The PDK used here is ASAP7 with modified .lib files: the timing, capacitance and power values were changed, while the .lef, .gds and wire RC files are unchanged. All results below are for the modified .lib, and differ from what the original PDK gives.

[src/rtl/rriot_bus_master.sv]
// Bus initiator for the 6530 RRIOT: turns valid/ready requests into 6502-style
// bus cycles and generates the free-running two-phase phi2 clock for the device.
`timescale 1ns/1ps
module rriot_bus_master #(
    parameter int HALF_PERIOD = 2
) (
    input  logic       clk,
    input  logic       rst_n,
    input  logic       req_valid,
    output logic       req_ready,
    input  logic       req_we,
    input  logic [9:0] req_addr,
    input  logic       req_rs0,
    input  logic       req_cs1,
    input  logic [7:0] req_wdata,
    output logic       rsp_valid,
    output logic [7:0] rsp_rdata,
    output logic       rsp_err,
    output logic       phi2,
    output logic       we_n,
    output logic [9:0] A,
    output logic [7:0] dev_di,
    output logic       RS0,
    output logic       CS1,
    input  logic [7:0] dev_do,
    input  logic       dev_oe
);

    localparam int DATA_W = 8;
    localparam int ADDR_W = 10;
    localparam int CNT_W  = (HALF_PERIOD > 1) ? $clog2(HALF_PERIOD) : 1;
    localparam logic [CNT_W-1:0] CNT_LAST = CNT_W'(HALF_PERIOD - 1);

    typedef enum logic [1:0] {IDLE, ADDR, DATA} state_t;

    state_t           state, state_nxt;
    logic [CNT_W-1:0] cnt;
    logic             wrap, eoc, accept;
    logic             load_bus, clear_bus, complete;

    // Writes report 0x00/ok; a read with nobody driving the bus reports 0xFF/err.
    function automatic logic [DATA_W:0] resolve_rsp(input logic is_write, input logic oe,
                                                    input logic [DATA_W-1:0] rd);
        if (is_write) return '0;
        if (oe)       return {1'b0, rd};
        return {1'b1, {DATA_W{1'b1}}};
    endfunction

    assign wrap      = (cnt == CNT_LAST);
    assign eoc       = phi2 && wrap;
    assign req_ready = eoc && ((state == IDLE) || (state == DATA));
    assign accept    = req_valid && req_ready;

    // Phase generator: runs in every state so the device keeps clocking.
    always_ff @(posedge clk or negedge rst_n) begin
        if (!rst_n) begin
            cnt  <= '0;
            phi2 <= 1'b0;
        end else begin
            cnt  <= wrap ? '0 : cnt + 1'b1;
            phi2 <= phi2 ^ wrap;
        end
    end

    always_ff @(posedge clk or negedge rst_n) begin
        if (!rst_n) state <= IDLE;
        else        state <= state_nxt;
    end

    always_comb begin
        state_nxt = state;
        case (state)
            IDLE:    if (accept) state_nxt = ADDR;
            ADDR:    if (wrap && !phi2) state_nxt = DATA;
            DATA:    if (eoc) state_nxt = accept ? ADDR : IDLE;
            default: state_nxt = IDLE;
        endcase
    end

    always_comb begin
        load_bus  = accept;
        complete  = (state == DATA) && eoc;
        clear_bus = complete && !accept;
    end

    // Bus stage: held for a full phi2 period per accepted request.
    always_ff @(posedge clk or negedge rst_n) begin
        if (!rst_n) begin
            A      <= '0;
            RS0    <= 1'b0;
            CS1    <= 1'b0;
            we_n   <= 1'b1;
            dev_di <= '0;
        end else if (load_bus) begin
            A      <= req_addr;
            RS0    <= req_rs0;
            CS1    <= req_cs1;
            we_n   <= ~req_we;
            dev_di <= req_wdata;
        end else if (clear_bus) begin
            A      <= {ADDR_W{1'b0}};
            RS0    <= 1'b0;
            CS1    <= 1'b0;
            we_n   <= 1'b1;
            dev_di <= {DATA_W{1'b0}};
        end
    end

    // Response stage: captured at the end of the phi2-high phase.
    always_ff @(posedge clk or negedge rst_n) begin
        if (!rst_n) begin
            rsp_valid <= 1'b0;
            rsp_rdata <= '0;
            rsp_err   <= 1'b0;
        end else begin
            rsp_valid <= complete;
            if (complete) {rsp_err, rsp_rdata} <= resolve_rsp(!we_n, dev_oe, dev_do);
        end
    end

endmodule

[config.mk]
export PLATFORM = asap7
export DESIGN_NAME = rriot_bus_master
export DESIGN_NICKNAME = d
export VERILOG_FILES = /design/src/rtl/rriot_bus_master.sv
export SDC_FILE = /design/constraint.sdc
export NUM_CORES = 1
export LEC_CHECK = 0
export ABC_AREA = 1
export BC_NLDM_LIB_FILES = /design/modified/asap7sc7p5t_AO_RVT_FF_nldm_211120.lib /design/modified/asap7sc7p5t_INVBUF_RVT_FF_nldm_220122.lib /design/modified/asap7sc7p5t_OA_RVT_FF_nldm_211120.lib /design/modified/asap7sc7p5t_SIMPLE_RVT_FF_nldm_211120.lib /design/modified/asap7sc7p5t_SEQ_RVT_FF_nldm_220123.lib
export BUFFER_PORTS_ARGS = -buffer_cell BUFx3_ASAP7_75t_R
export CAP_MARGIN = 10
export CELL_PAD_IN_SITES_DETAIL_PLACEMENT = 1
export CELL_PAD_IN_SITES_GLOBAL_PLACEMENT = 1
export CORE_MARGIN = 1
export CORE_UTILIZATION = 25
export CORNER = BC
export CTS_BUF_LIST = BUFx4_ASAP7_75t_R BUFx8_ASAP7_75t_R BUFx16f_ASAP7_75t_R
export DETAILED_ROUTE_END_ITERATION = 10
export GPL_ROUTABILITY_DRIVEN = 0
export PLACE_DENSITY = 0.61
export REMOVE_ABC_BUFFERS = 1
export SLEW_MARGIN = 20
export SYNTH_ARGS = -nofsm -noshare
export SYNTH_HDL_FRONTEND = slang
export SYNTH_SLANG_ARGS = --single-unit
[constraint.sdc]
# times in ps, capacitances in fF
create_clock -name clk -period 170 [get_ports clk]
set_clock_uncertainty 5 [all_clocks]
set_input_delay 42.5 -clock clk [delete_from_list [all_inputs] [get_ports clk]]
set_output_delay 42.5 -clock clk [all_outputs]
set_load 2 [all_outputs]
[asap7_excerpts/config.mk]
# Excerpt of asap7/config.mk
# The design's config.mk overrides what is set with ?=.
export DONT_USE_CELLS          = *x1p*_ASAP7* *xp*_ASAP7*
export DONT_USE_CELLS          += SDF* ICG*
export IO_PLACER_H             ?= M4
export IO_PLACER_V             ?= M5
export PLACE_DENSITY ?= 0.60
export MIN_ROUTING_LAYER       ?= M2
export MIN_CLK_ROUTING_LAYER   ?= M4
export MAX_ROUTING_LAYER       ?= M7
[asap7_excerpts/tech.lef]
# Excerpt of asap7/lef/asap7_tech_1x_201209.lef
LAYER M2
  TYPE ROUTING ;
  DIRECTION HORIZONTAL ;
  WIDTH 0.018 ;
  PITCH 0.045 0.036 ;
END M2
LAYER M3
  TYPE ROUTING ;
  DIRECTION VERTICAL ;
  PITCH 0.036 ;
  WIDTH 0.018 ;
END M3
LAYER M4
  TYPE ROUTING ;
  DIRECTION HORIZONTAL ;
  PITCH 0.048 ;
  WIDTH 0.024 ;
END M4
LAYER M5
  TYPE ROUTING ;
  DIRECTION VERTICAL ;
  PITCH 0.048 ;
  WIDTH 0.024 ;
END M5
LAYER M6
  TYPE ROUTING ;
  DIRECTION HORIZONTAL ;
  PITCH 0.064 ;
  WIDTH 0.032 ;
END M6
LAYER M7
  TYPE ROUTING ;
  DIRECTION VERTICAL ;
  PITCH 0.064 ;
  WIDTH 0.032 ;
  TYPE ROUTING ;
  DIRECTION VERTICAL ;
END M7
# Excerpt of asap7/lef/asap7sc7p5t_28_R_1x_220121a.lef
SITE asap7sc7p5t
  CLASS CORE ;
  SIZE 0.054 BY 0.270 ;
END asap7sc7p5t
[asap7_excerpts/setRC.tcl]
# Excerpt of asap7/setRC.tcl
# Resistance in kohm and capacitance in fF, per um of wire. Final timing uses extracted values instead.
set_layer_rc -layer M2 -resistance 4.62311E-02 -capacitance 1.84542E-01
set_layer_rc -layer M3 -resistance 3.63251E-02 -capacitance 1.53955E-01
set_layer_rc -layer M4 -resistance 2.03083E-02 -capacitance 1.89434E-01
set_layer_rc -layer M5 -resistance 1.93005E-02 -capacitance 1.71593E-01
set_layer_rc -layer M6 -resistance 1.18619E-02 -capacitance 1.76146E-01
set_layer_rc -layer M7 -resistance 1.25311E-02 -capacitance 1.47030E-01
set_wire_rc -signal -resistance 3.23151E-02 -capacitance 1.73323E-01
set_wire_rc -clock -resistance 5.13971E-02 -capacitance 1.44549E-01
[asap7_excerpts/modified/cells.lib]
/* Modified .lib (not the original ASAP7 values) */
/* Excerpt of the modified library that the flow read. It holds, for a selection of cell families,
   the type with the most instances after synthesis of the first run. Some cells of the worst setup
   path after synthesis of the first run are included. Delay tables are given for some arcs of that
   path, cut to the rows and columns near its slews and loads. The other tables are samples, cut to
   their first index points. All files have the units and conditions of the first. Everything else
   is left out. */
/* /design/modified/asap7sc7p5t_AO_RVT_FF_nldm_211120.lib (modified) */
library (asap7sc7p5t_AO_RVT_FF_nldm_211120) {
  delay_model : table_lookup;
  capacitive_load_unit (1,ff);
  leakage_power_unit : "1pW";
  time_unit : "1ps";
  voltage_unit : "1V";
  input_threshold_pct_fall : 50;
  input_threshold_pct_rise : 50;
  nom_voltage : 0.77;
  output_threshold_pct_fall : 50;
  output_threshold_pct_rise : 50;
  slew_lower_threshold_pct_fall : 10;
  slew_lower_threshold_pct_rise : 10;
  slew_upper_threshold_pct_fall : 90;
  slew_upper_threshold_pct_rise : 90;
  lu_table_template (delay_template_7x7_x1) {
    variable_1 : input_net_transition;
    variable_2 : total_output_net_capacitance;
  }
  cell (AO21x1_ASAP7_75t_R) {
    area : 0.08748;
    leakage_power () {
      value : 193.556;
    }
    pin (Y) {
      direction : output;
      function : "(A1 * A2) + (B)";
      max_capacitance : 46.08;
      timing () {
        related_pin : "A1";
        timing_sense : positive_unate;
        timing_type : combinational;
        cell_rise (delay_template_7x7_x1) {
          index_1 ("5, 10, 20");
          index_2 ("0.72, 1.44");
          values ( \
            "15.9972, 18.9483", \
            "17.1362, 20.0922", \
            "19.0221, 22.0321" \
          );
        }
      }
    }
    pin (A1) {
      direction : input;
      capacitance : 0.76261;
      rise_capacitance : 0.76261;
      fall_capacitance : 0.752264;
    }
    pin (A2) {
      direction : input;
      capacitance : 0.780033;
      rise_capacitance : 0.780033;
      fall_capacitance : 0.779821;
    }
    pin (B) {
      direction : input;
      capacitance : 0.780389;
      rise_capacitance : 0.770986;
      fall_capacitance : 0.780389;
    }
  }
}
/* /design/modified/asap7sc7p5t_INVBUF_RVT_FF_nldm_220122.lib (modified) */
library (asap7sc7p5t_INVBUF_RVT_FF_nldm_211120) {
  lu_table_template (delay_template_7x7_x1) {
    variable_1 : input_net_transition;
    variable_2 : total_output_net_capacitance;
  }
  power_lut_template (power_template_7x7_x1) {
    variable_1 : input_transition_time;
    variable_2 : total_output_net_capacitance;
  }
  cell (BUFx6f_ASAP7_75t_R) {
    area : 0.1458;
    leakage_power () {
      value : 360.083;
    }
    pin (Y) {
      direction : output;
      function : "A";
      max_capacitance : 184.32;
      timing () {
        related_pin : "A";
        timing_sense : positive_unate;
        timing_type : combinational;
        cell_fall (delay_template_7x7_x1) {
          index_1 ("5, 10, 20, 40");
          index_2 ("11.52, 23.04");
          values ( \
            "23.4092, 30.5076", \
            "25.9077, 32.9918", \
            "30.3607, 37.4408", \
            "37.122, 44.3548" \
          );
        }
      }
    }
    pin (A) {
      direction : input;
      capacitance : 1.59979;
      rise_capacitance : 1.59979;
      fall_capacitance : 1.59554;
    }
  }
  cell (INVx1_ASAP7_75t_R) {
    area : 0.04374;
    leakage_power () {
      value : 92.3038;
    }
    pin (Y) {
      direction : output;
      function : "!A";
      max_capacitance : 46.08;
      timing () {
        related_pin : "A";
        timing_sense : negative_unate;
        timing_type : combinational;
        cell_rise (delay_template_7x7_x1) {
          index_1 ("5, 10, 20");
          index_2 ("0.72, 1.44, 2.88");
          values ( \
            "5.76583, 7.9582, 12.2512", \
            "7.40664, 9.8251, 14.0988", \
            "9.7287, 12.9412, 18.0032" \
          );
        }
      }
      internal_power () {
        related_pin : "A";
        rise_power (power_template_7x7_x1) {
          index_1 ("5, 10");
          index_2 ("0.72, 1.44");
          values ( \
            "0.143625, 0.14792", \
            "0.138286, 0.140871" \
          );
        }
      }
    }
    pin (A) {
      direction : input;
      capacitance : 0.64953;
      rise_capacitance : 0.649494;
      fall_capacitance : 0.64953;
    }
  }
}
/* /design/modified/asap7sc7p5t_OA_RVT_FF_nldm_211120.lib (modified) */
library (asap7sc7p5t_OA_RVT_FF_nldm_211120) {
  lu_table_template (delay_template_7x7_x1) {
    variable_1 : input_net_transition;
    variable_2 : total_output_net_capacitance;
  }
  cell (OAI21x1_ASAP7_75t_R) {
    area : 0.11664;
    leakage_power () {
      value : 192.307;
    }
    pin (Y) {
      direction : output;
      function : "(!A1 * !A2) + (!B)";
      max_capacitance : 46.08;
      timing () {
        related_pin : "A1";
        timing_sense : negative_unate;
        timing_type : combinational;
        cell_rise (delay_template_7x7_x1) {
          index_1 ("5, 10, 20");
          index_2 ("0.72, 1.44");
          values ( \
            "7.70034, 9.63544", \
            "9.22082, 11.1256", \
            "11.7583, 14.1142" \
          );
        }
      }
    }
    pin (A1) {
      direction : input;
      capacitance : 1.52423;
      rise_capacitance : 1.52423;
      fall_capacitance : 1.50665;
    }
    pin (A2) {
      direction : input;
      capacitance : 1.32707;
      rise_capacitance : 1.32546;
      fall_capacitance : 1.32707;
    }
    pin (B) {
      direction : input;
      capacitance : 1.69603;
      rise_capacitance : 1.69527;
      fall_capacitance : 1.69603;
    }
  }
}
/* /design/modified/asap7sc7p5t_SIMPLE_RVT_FF_nldm_211120.lib (modified) */
library (asap7sc7p5t_SIMPLE_RVT_FF_nldm_250407) {
  lu_table_template (delay_template_7x7) {
    variable_1 : input_net_transition;
    variable_2 : total_output_net_capacitance;
  }
  power_lut_template (power_template_7x7) {
    variable_1 : input_transition_time;
    variable_2 : total_output_net_capacitance;
  }
  cell (AND2x2_ASAP7_75t_R) {
    area : 0.08748;
    cell_leakage_power : 128.859;
    leakage_power () {
      value : 128.859;
    }
    pin (Y) {
      direction : output;
      function : "(A * B)";
      max_capacitance : 92.16;
    }
    pin (A) {
      direction : input;
      capacitance : 0.571182;
      rise_capacitance : 0.571182;
      fall_capacitance : 0.559778;
    }
    pin (B) {
      direction : input;
      capacitance : 0.582781;
      rise_capacitance : 0.5819;
      fall_capacitance : 0.582781;
    }
  }
  cell (AND2x4_ASAP7_75t_R) {
    area : 0.1458;
    pin (Y) {
      direction : output;
      function : "(A * B)";
      max_capacitance : 184.32;
      timing () {
        related_pin : "A";
        timing_sense : positive_unate;
        timing_type : combinational;
        cell_fall (delay_template_7x7) {
          index_1 ("20, 40");
          index_2 ("2.88, 5.76, 11.52");
          values ( \
            "19.081, 21.2885, 25.0731", \
            "24.1412, 26.4498, 30.3132" \
          );
        }
      }
    }
    pin (A) {
      direction : input;
      capacitance : 1.13957;
      rise_capacitance : 1.13957;
      fall_capacitance : 1.11674;
    }
    pin (B) {
      direction : input;
      capacitance : 1.09817;
      rise_capacitance : 1.09622;
      fall_capacitance : 1.09817;
    }
  }
  cell (NAND3x1_ASAP7_75t_R) {
    area : 0.16038;
    cell_leakage_power : 233.609;
    leakage_power () {
      value : 233.609;
    }
    pin (Y) {
      direction : output;
      function : "(!A) + (!B) + (!C)";
      max_capacitance : 46.08;
      timing () {
        related_pin : "A";
        timing_sense : negative_unate;
        timing_type : combinational;
        cell_rise (delay_template_7x7) {
          index_1 ("5, 10, 20");
          index_2 ("0.72, 1.44, 2.88");
          values ( \
            "6.13146, 7.9866, 11.4951", \
            "7.50693, 9.3175, 12.8288", \
            "9.62503, 11.9255, 15.66" \
          );
        }
      }
      internal_power () {
        related_pin : "C";
        rise_power (power_template_7x7) {
          index_1 ("5, 10, 20");
          index_2 ("0.72, 1.44, 2.88");
          values ( \
            "0.972368, 0.97424, 0.97532", \
            "0.95692, 0.958664, 0.962912", \
            "0.945672, 0.947352, 0.95056" \
          );
        }
      }
    }
    pin (A) {
      direction : input;
      capacitance : 1.76164;
      rise_capacitance : 1.75617;
      fall_capacitance : 1.76164;
    }
    pin (B) {
      direction : input;
      capacitance : 1.71363;
      rise_capacitance : 1.71363;
      fall_capacitance : 1.65798;
    }
    pin (C) {
      direction : input;
      capacitance : 1.65343;
      rise_capacitance : 1.65343;
      fall_capacitance : 1.5918;
    }
  }
  cell (NOR2x1_ASAP7_75t_R) {
    area : 0.08748;
    cell_leakage_power : 75.6903;
    leakage_power () {
      value : 75.6903;
    }
    pin (Y) {
      direction : output;
      function : "(!A * !B)";
      max_capacitance : 46.08;
    }
    pin (A) {
      direction : input;
      capacitance : 1.30733;
      rise_capacitance : 1.2633;
      fall_capacitance : 1.30733;
    }
    pin (B) {
      direction : input;
      capacitance : 1.32503;
      rise_capacitance : 1.32503;
      fall_capacitance : 1.32268;
    }
  }
  cell (NOR2x2_ASAP7_75t_R) {
    area : 0.1458;
    pin (Y) {
      direction : output;
      function : "(!A * !B)";
      max_capacitance : 92.16;
      timing () {
        related_pin : "B";
        timing_sense : negative_unate;
        timing_type : combinational;
        cell_fall (delay_template_7x7) {
          index_1 ("20, 40, 80");
          index_2 ("5.76, 11.52");
          values ( \
            "13.2273, 19.0504", \
            "16.9116, 24.1278", \
            "21.8593, 31.3807" \
          );
        }
      }
    }
    pin (A) {
      direction : input;
      capacitance : 2.52997;
      rise_capacitance : 2.44654;
      fall_capacitance : 2.52997;
    }
    pin (B) {
      direction : input;
      capacitance : 2.6719;
      rise_capacitance : 2.6719;
      fall_capacitance : 2.66683;
    }
  }
  cell (TIEHIx1_ASAP7_75t_R) {
    area : 0.04374;
    cell_leakage_power : 2.47346;
    leakage_power () {
      value : 2.47346;
    }
    pin (H) {
      direction : output;
      function : "1";
    }
  }
  cell (XOR2x2_ASAP7_75t_R) {
    area : 0.16038;
    cell_leakage_power : 271.278;
    leakage_power () {
      value : 271.278;
    }
    pin (Y) {
      direction : output;
      function : "(A * !B) + (!A * B)";
      max_capacitance : 92.16;
      timing () {
        related_pin : "A";
        timing_sense : non_unate;
        timing_type : combinational;
        cell_rise (delay_template_7x7) {
          index_1 ("5, 10");
          index_2 ("1.44, 2.88, 5.76");
          values ( \
            "21.3585, 23.7489, 27.8181", \
            "22.7152, 25.1094, 29.1778" \
          );
        }
      }
    }
    pin (A) {
      direction : input;
      capacitance : 1.16512;
      rise_capacitance : 1.0749;
      fall_capacitance : 1.16512;
    }
    pin (B) {
      direction : input;
      capacitance : 1.26564;
      rise_capacitance : 1.26564;
      fall_capacitance : 1.25798;
    }
  }
}
/* /design/modified/asap7sc7p5t_SEQ_RVT_FF_nldm_220123.lib (modified) */
library (asap7sc7p5t_SEQ_RVT_FF_nldm_220123) {
  lu_table_template (delay_template_7x7) {
    variable_1 : input_net_transition;
    variable_2 : total_output_net_capacitance;
  }
  power_lut_template (passive_power_template_7x1) {
    variable_1 : input_transition_time;
  }
  cell (DFFASRHQNx1_ASAP7_75t_R) {
    area : 0.37908;
    leakage_power () {
      value : 390.876;
    }
    pin (QN) {
      direction : output;
      function : "IQN";
      max_capacitance : 46.08;
      timing () {
        related_pin : "CLK";
        timing_sense : non_unate;
        timing_type : rising_edge;
        cell_rise (delay_template_7x7) {
          index_1 ("5, 10, 20");
          index_2 ("5.76, 11.52");
          values ( \
            "47.0261, 60.855", \
            "48.3079, 62.1679", \
            "50.5849, 64.4397" \
          );
        }
      }
    }
    pin (CLK) {
      direction : input;
      capacitance : 0.664161;
      rise_capacitance : 0.664161;
      fall_capacitance : 0.663905;
      internal_power () {
        when : "(!D * !RESETN * !SETN * !QN)";
        rise_power (passive_power_template_7x1) {
          index_1 ("5, 10, 20");
          values ( \
            "0.29436, 0.290101, 0.285975" \
          );
        }
      }
    }
    pin (D) {
      direction : input;
      capacitance : 0.822926;
      rise_capacitance : 0.822926;
      fall_capacitance : 0.819075;
    }
    pin (RESETN) {
      direction : input;
      capacitance : 1.05984;
      rise_capacitance : 1.05984;
      fall_capacitance : 1.0564;
    }
    pin (SETN) {
      direction : input;
      capacitance : 1.53709;
      rise_capacitance : 1.53399;
      fall_capacitance : 1.53709;
    }
    ff (IQN,IQNN) {
      clear : "!SETN";
      clocked_on : "CLK";
      next_state : "!D";
      preset : "!RESETN";
    }
  }
}
Results with the modified .lib:
---- Cells and area after synthesis of the first run, for the excerpt's cell types ----
cells by type
  library cell      count  area (um^2)
  INVx1             42     1.837
  NAND3x1           40     6.415
  DFFASRHQNx1       35     13.268
  OAI21x1           9      1.050
  AO21x1            8      0.700
  BUFx6f            6      0.875
  NOR2x1            3      0.262
  NOR2x2            2      0.292
  AND2x2            2      0.175
  XOR2x2            1      0.160
  AND2x4            1      0.146
  TIEHIx1           1      0.044
  other types (10)  44     4.534
  all cells         194    29.758

---- Worst setup path after synthesis of the first run, arc by arc ----
OpenSTA, ideal clock, no wires.
launch
  kind .................................... reg-to-output
  clock arrival at the launching flip-flop .. 0.0 ps
arcs
  library cell  arc        transitions   input slew (ps)  fanout  load capacitance (fF)  arc delay (ps)  arrival at the output (ps)
  DFFASRHQNx1   CLK -> QN  rise -> rise  0.0              4       6.09                   46.5            46.5
  NOR2x2        B -> Y     rise -> fall  38.4             5       8.54                   20.0            66.6
  AND2x4        A -> Y     fall -> fall  24.8             3       4.95                   21.9            88.5
  BUFx6f        A -> Y     fall -> fall  10.5             10      17.85                  30.0            118.5
at the end point
  arrival time ............................ 118.5 ps
  required time ........................... 122.5 ps
  path slack .............................. 4.0 ps

Results with the modified .lib:
==> impl_metrics.env, run 1 <==
export IMPL_status="complete, but fails checks"
export IMPL_violations="negative setup slack"
export IMPL_top_usage_layer="M2"
export IMPL_drt_pass1_iterations=2
export IMPL_tritoncts="built"
export IMPL_fin_nets=409
export IMPL_die_w_um=12.9
export IMPL_syn_to_final_growth_pct=67.2
export IMPL_ys_types=22
export IMPL_worst_setup_path_start_kind="flop"
export IMPL_power_frac_comb_pct=40.2
export IMPL_io_buffers=65
export IMPL_maxCapViolCount=0
export IMPL_dr_wl_m4_um=46
export IMPL_drv_slew=0
export IMPL_root_buffer="BUFx4"
export IMPL_die_y_um=12.9
export IMPL_vias_per_cell=5.04
export IMPL_fin_crit_sh_pct=126
export IMPL_grt_overflow=0
export IMPL_avgSynthCellArea_um2=0.153
export IMPL_cts_sinks=35
export IMPL_leakage_uw=0.0547
export IMPL_wl_um=698
export IMPL_grt_use_total_pct=5.14
export IMPL_fillers=757
export IMPL_arrival_ps=167
export IMPL_clock_path_buffers=2
export IMPL_dr_wl_m3_um=338
export IMPL_worst_slack_ps=-44.8
export IMPL_vdd_drop_max_mv=5.59
export IMPL_synth_top_area_share_pct=44.6
export IMPL_synth_yosys_seq_area_share_pct=44.6
export IMPL_worstMarginPinSlew_ps=59.9
export IMPL_drtIter0Drc=35
export IMPL_p_sw_uw=294
export IMPL_clock_latency_ps=65
export IMPL_slew_headroom_pct=81.3
export IMPL_fin_area_um2=49.8
export IMPL_final_antenna_net_count=0
export IMPL_grt_pass1_wl_mm=1.08
export IMPL_die_area_um2=167
export IMPL_path_class="reg -> out"
export IMPL_min_period_ps=215
export IMPL_ff2ff_path_depth=7
export IMPL_ys_ff_latch=35
export IMPL_cts_buffers=5
export IMPL_syn_area_um2=29.8
export IMPL_grt_max_degree=16
export IMPL_fp_coreArea_um2=117
export IMPL_num_rows=40
export IMPL_syn_inst=194
export IMPL_synth_top_cell_by_area="DFFASRHQNx1"
export IMPL_rsz0062_at_grt="yes"
export IMPL_grt_use_m2_pct=10.7
export IMPL_drive_gt1_share_pct=56.5
export IMPL_crit_required_ps=123
export IMPL_critPathMaxFanout=2
export IMPL_cp_end_kind="output port"
export IMPL_place_hpwl_um=492
export IMPL_synth_warnings=1
export IMPL_wl_m2_um=274
export IMPL_setup_violations=63
export IMPL_p_int_uw=461
export IMPL_worst_hold_path_type="in -> reg"
export IMPL_power_density_mw_per_mm2=15200
export IMPL_pre_cts_ws_ps=3.91
export IMPL_max_freq_mhz=4660
export IMPL_p_seq_share_pct=33.3
export IMPL_hold_viol_final=0
export IMPL_clockPowerShare_pct=26.5
export IMPL_switching_share_pct=38.9
export IMPL_p_total_uw=755
export IMPL_dr_total_vias=2302
export IMPL_grt_use_m3_pct=10.3
export IMPL_drt_wirelength_per_cell_um=1.53
export IMPL_clk_pin_slew_worst_paths_ps=27
export IMPL_io_pins=66
export IMPL_cts_htree_levels=2
export IMPL_synth_area_leaders="DFFASRHQNx1, NAND3x1, NAND2x1"
export IMPL_grtUsagem4_pct=1.95
export IMPL_placed_area_um2=39.5
export IMPL_drc=0
export IMPL_grt_pass1_vias=2365
export IMPL_min_path_cells=3
export IMPL_diodes=0
export IMPL_initial_utilization_pct=25.4
==> through the flow <==
stage | TNS [ps] | util, % | cells | hold WS, ps
floorplan | -551 | - | 215 | 15.8
global route | -1222 | 42.5 | 457 | 2.92
CTS | -617 | 39.7 | 441 | 3.02
detailed placement | 0 | 33.7 | 378 | 39.4
global placement | 0 | 33.7 | 378 | 38.9
finish | -832 | 42.5 | 457 | 5.09
==> metal layers <==
layer / part of all wire (%) / vias up
M1: - / 912
M2: 39 / 1263
M3: 48 / 83
M4: 6.6 / 44
M5: 5.6 / 0
M6: 0 / 0
M7: 0 / -
==> path summary, 6_finish.rpt <==
path	to	startpoint	slack (ps)
setup / recovery	phi2	phi2	-45
max in group asynchronous	phi2	rst_n	97
hold / removal	rsp_err	dev_oe	5
hold reg to reg	A[2]	A[2]	43
setup reg to reg	dev_di[4]	state[0]	-18
min in group asynchronous	we_n	rst_n	11
==> repair_timing <==
action                                  4_1_cts  5_1_grt
endpoints found under the hold margin        27        0
setup buffers                                32       16
pin swaps                                     1       14
endpoints found under the setup margin       34       63
resized for setup                            57       33
cloned                                        0        2
hold buffers                                 23        0
==> layout by cell type (no fill, tap or decap), drive strengths merged <==
master     count
NAND3         41
BUF          159
INV           46
AO21           8
TIEHI         35
DFFASRHQN     35
NOR2           5
OA21           2
NAND2         32
OAI21          9
AND2           3
XOR2           1
AND4           1
==> power by group through the flow <==
| stage | combinational (uW) | sequential (uW) | clock, uW |
|---|---|---|---|
| final | 304 | 251 | 200 |
| after detailed placement | 204 | 253 | 0 |
| after floorplan | 105 | 254 | 0 |
| after global placement | 203 | 253 | 0 |
| after global routing | 317 | 253 | 216 |
| after CTS | 276 | 251 | 206 |
==> flip-flops by register name, summed over array words and instances (netlist names) <==
name       cells
rsp_valid      1
rsp_rdata      8
RS0            1
rsp_err        1
A             10
cnt            1
we_n           1
phi2           1
dev_di         8
state          2
CS1            1
==> critical path, cell delays in order (launching register included) <==
cell         delay, ps
DFFASRHQNx1         46
BUFx3               29
INVx3                9
BUFx6f              18
==> layout make-up <==
| type | instances | area, um2 | share of cell area, % |
|---|---|---|---|
| clock buffer | 5 | 0.510 | 1.03 |
| clock inverter | 3 | 0.160 | 0.322 |
| inverter | 43 | 2.41 | 4.83 |
| multi-input combinational | 102 | 13.4 | 27.0 |
| sequential | 35 | 13.3 | 26.7 |
| tap | 80 | 2.33 | 4.69 |
| tie | 35 | 1.53 | 3.08 |
| timing repair buffer | 154 | 16.1 | 32.4 |
==> cell usage after synthesis <==
| cell type | n |
|---|---|
| TIEHIx1 | 1 |
| NAND2x2 | 1 |
| INVx1 | 42 |
| BUFx12f | 2 |
| BUFx6f | 6 |
| OAI21x1 | 9 |
| NAND2x1 | 31 |
| NAND3x2 | 1 |
| AND2x2 | 2 |
| XOR2x2 | 1 |
| NOR2x2 | 2 |
| AND2x4 | 1 |
| AO21x1 | 8 |
| DFFASRHQNx1 | 35 |
| BUFx4f | 2 |
| OA21x2 | 2 |
| BUFx3 | 2 |
| NAND3x1 | 40 |
| INVx3 | 1 |
| AND4x1 | 1 |
| BUFx2 | 1 |
| NOR2x1 | 3 |
==> cells by family (layout without fill, tap and decap cells) <==
group / Yosys count / in the layout / share of synthesized area [%]
xor+xnor: 1 / 1 / 0.539
other cells: 1 / 35 / 0.147
simple gates: 82 / 82 / 35.4
flops: 35 / 35 / 44.6
compound gates: 19 / 19 / 6.57
buf+inv: 56 / 205 / 12.7
(Power assumes the default switching activity.)
==> inputs of run 2 (changes only) <==
--- a/config.mk
+++ b/config.mk
@@ -16,4 +16,5 @@
 export CORNER = BC
 export CTS_BUF_LIST = BUFx4_ASAP7_75t_R BUFx8_ASAP7_75t_R BUFx16f_ASAP7_75t_R
+export CTS_CLUSTER_DIAMETER = 15
 export DETAILED_ROUTE_END_ITERATION = 10
 export GPL_ROUTABILITY_DRIVEN = 0
==> constraint.sdc (replaced) <==
# times in ps, capacitances in fF
create_clock -name clk -period 170 [get_ports clk]
set_clock_uncertainty 5 [all_clocks]
set_input_delay 8.5 -clock clk [delete_from_list [all_inputs] [get_ports clk]]
set_output_delay 8.5 -clock clk [all_outputs]
set_load 2 [all_outputs]
Results with the modified .lib:
==> impl_metrics.env, run 2 (same netlist as run 1, synthesis figures left out) <==
export IMPL_path_class="reg -> out"
export IMPL_clock_path_buffers=2
export IMPL_cp_num_buf_inv=2
export IMPL_worst_hold_path_type="in -> async"
export IMPL_fp_coreArea_um2=117
export IMPL_drive_gt1_share_pct=50.2
export IMPL_fin_hold_ws_ps=3.42
export IMPL_worst_setup_path_start_kind="flop"
export IMPL_power_frac_comb_pct=37.1
export IMPL_hold_viol_final=0
export IMPL_largest_reg_flops=10
export IMPL_worst_slack_ps=-11.8
export IMPL_cp_end_kind="output port"
export IMPL_setup_violations=32
export IMPL_violations="negative setup slack"
export IMPL_grt_overflow=0
export IMPL_fin_crit_sh_pct=107
export IMPL_drtIter0Drc=34
export IMPL_drv_slew=0
export IMPL_grt_pass1_vias=2508
export IMPL_final_cell_mix="BUFx2, BUFx3, INVx1"
export IMPL_fin_nets=438
export IMPL_cts_sinks=35
export IMPL_maxCapViolCount=0
export IMPL_reg_largest_list="A (10), dev_di (8), rsp_rdata (8)"
export IMPL_fin_area_um2=48.2
export IMPL_vias_per_cell=5.04
export IMPL_dr_total_vias=2441
export IMPL_switching_share_pct=38.8
export IMPL_leakage_uw=0.0488
export IMPL_slew_headroom_pct=73.4
export IMPL_final_common_cell="BUFx2"
export IMPL_fin_setup_tns_ps=-188
export IMPL_crit_required_ps=157
export IMPL_critical_path_top_delay_family="flip-flops"
export IMPL_diodes=0
export IMPL_power_density_mw_per_mm2=14200
export IMPL_status="complete, but fails checks"
export IMPL_grt_pass1_wl_mm=1.15
export IMPL_initial_utilization_pct=25.4
export IMPL_arrival_ps=168
export IMPL_num_rows=40
export IMPL_io_buffers=65
export IMPL_root_buffer="BUFx4"
export IMPL_rsz0062_at_grt="yes"
export IMPL_worstMarginPinSlew_ps=85.1
export IMPL_worst_path_most_repeated_cell="BUFx6f"
export IMPL_reg2reg_slack_ps=-11
export IMPL_clockPowerShare_pct=27.1
export IMPL_grt_use_total_pct=5.46
export IMPL_min_period_ps=182
export IMPL_p_seq_share_pct=35.8
export IMPL_place_hpwl_um=497
export IMPL_critPathMaxStageDelay_ps=43
export IMPL_wl_um=732
export IMPL_crit_chain="BUFx6f > AND2x6 > BUFx6f"
export IMPL_io_pins=66
export IMPL_drt_pass1_iterations=2
export IMPL_vdd_drop_max_mv=4.91
export IMPL_cts_htree_levels=2
export IMPL_clk_pin_slew_worst_paths_ps=26
export IMPL_die_y_um=12.9
export IMPL_p_int_uw=420
export IMPL_p_sw_uw=266
export IMPL_drt_wirelength_per_cell_um=1.51
export IMPL_tritoncts="built"
export IMPL_max_freq_mhz=5500
export IMPL_final_antenna_net_count=0
export IMPL_clock_latency_ps=64
export IMPL_cp_slowest_cell="DFFASRHQNx1"
export IMPL_top_register="A"
export IMPL_drc=0
export IMPL_critPathMaxFanout=2
export IMPL_fillers=768
export IMPL_syn_to_final_growth_pct=62.1
export IMPL_grt_max_degree=18
export IMPL_die_area_um2=167
export IMPL_placed_area_um2=39.2
export IMPL_cts_buffers=5
export IMPL_die_w_um=12.9
[run 2: cell types whose count changed in the layout (fill, tap and decap cells not counted), sizes merged]
cell	before	now
AND2	3	4
BUF	159	186
INV	46	44
NAND2	32	33
[run 2: through the flow]
stage	setup WS [ps]	util (%)	total power (uW)	std cells
after global routing	-17.6	41.1	711	484
after global placement	10.4	33.5	455	376
after detailed placement	7.61	33.5	456	376
after floorplan	-31.8	-	358	215
after CTS	-19.2	40.1	689	476
final	-11.8	41.1	686	484
[run 2: power groups by stage]
stage / Clock, uW / Sequential, uW / Combinational (uW)
after detailed placement: 0 / 255 / 201
after CTS: 190 / 246 / 253
after global placement: 0 / 255 / 200
final: 186 / 246 / 255
after global routing: 197 / 247 / 268
after floorplan: 0 / 254 / 105
[run 2: layout make-up]
type / count / area (um2) / area share, %
Clock buffer: 5 / 0.510 / 1.06
Clock inverter: 1 / 0.0437 / 0.0907
Inverter: 43 / 1.94 / 4.02
Multi-Input combinational cell: 104 / 13.2 / 27.3
Sequential cell: 35 / 13.3 / 27.5
Tap cell: 80 / 2.33 / 4.84
Tie cell: 35 / 1.53 / 3.17
Timing Repair Buffer: 181 / 15.5 / 32.0
[run 2: final timing paths]
kind | startpoint | to | cells past startpoint
worst min-delay path | rst_n | dev_di[6] | 4
max in group asynchronous | rst_n | rsp_err | 4
min in group clk | req_we | we_n | 5
worst min register to register | rsp_err | rsp_err | 2
worst max-delay path | state[0] | req_ready | 3
worst max register to register | state[0] | A[7] | 7
[run 2: layer usage]
| metal | up-vias | wire, um | GRT usage [%] |
|---|---|---|---|
| M1 | 972 | - | - |
| M2 | 1326 | 278 | 11.1 |
| M3 | 99 | 361 | 11.3 |
| M4 | 44 | 50 | 2.09 |
| M5 | 0 | 41 | 2.16 |
| M6 | 0 | 0 | 0 |
| M7 | - | 0 | 0 |
[run 2: what timing repair did]
action | 4_1_cts | 5_1_grt
gates resized for setup | 7 | 9
pin swaps | 1 | 7
hold endpoints to repair | 66 | 0
setup buffers | 5 | 7
gates cloned | 1 | 1
endpoints found under the setup margin | 3 | 33
hold buffers | 88 | 0
[run 2: tightest hold or removal path: stages]
cell,delay [ps]
BUFx2,15
BUFx2,18
BUFx3,21
BUFx2,30
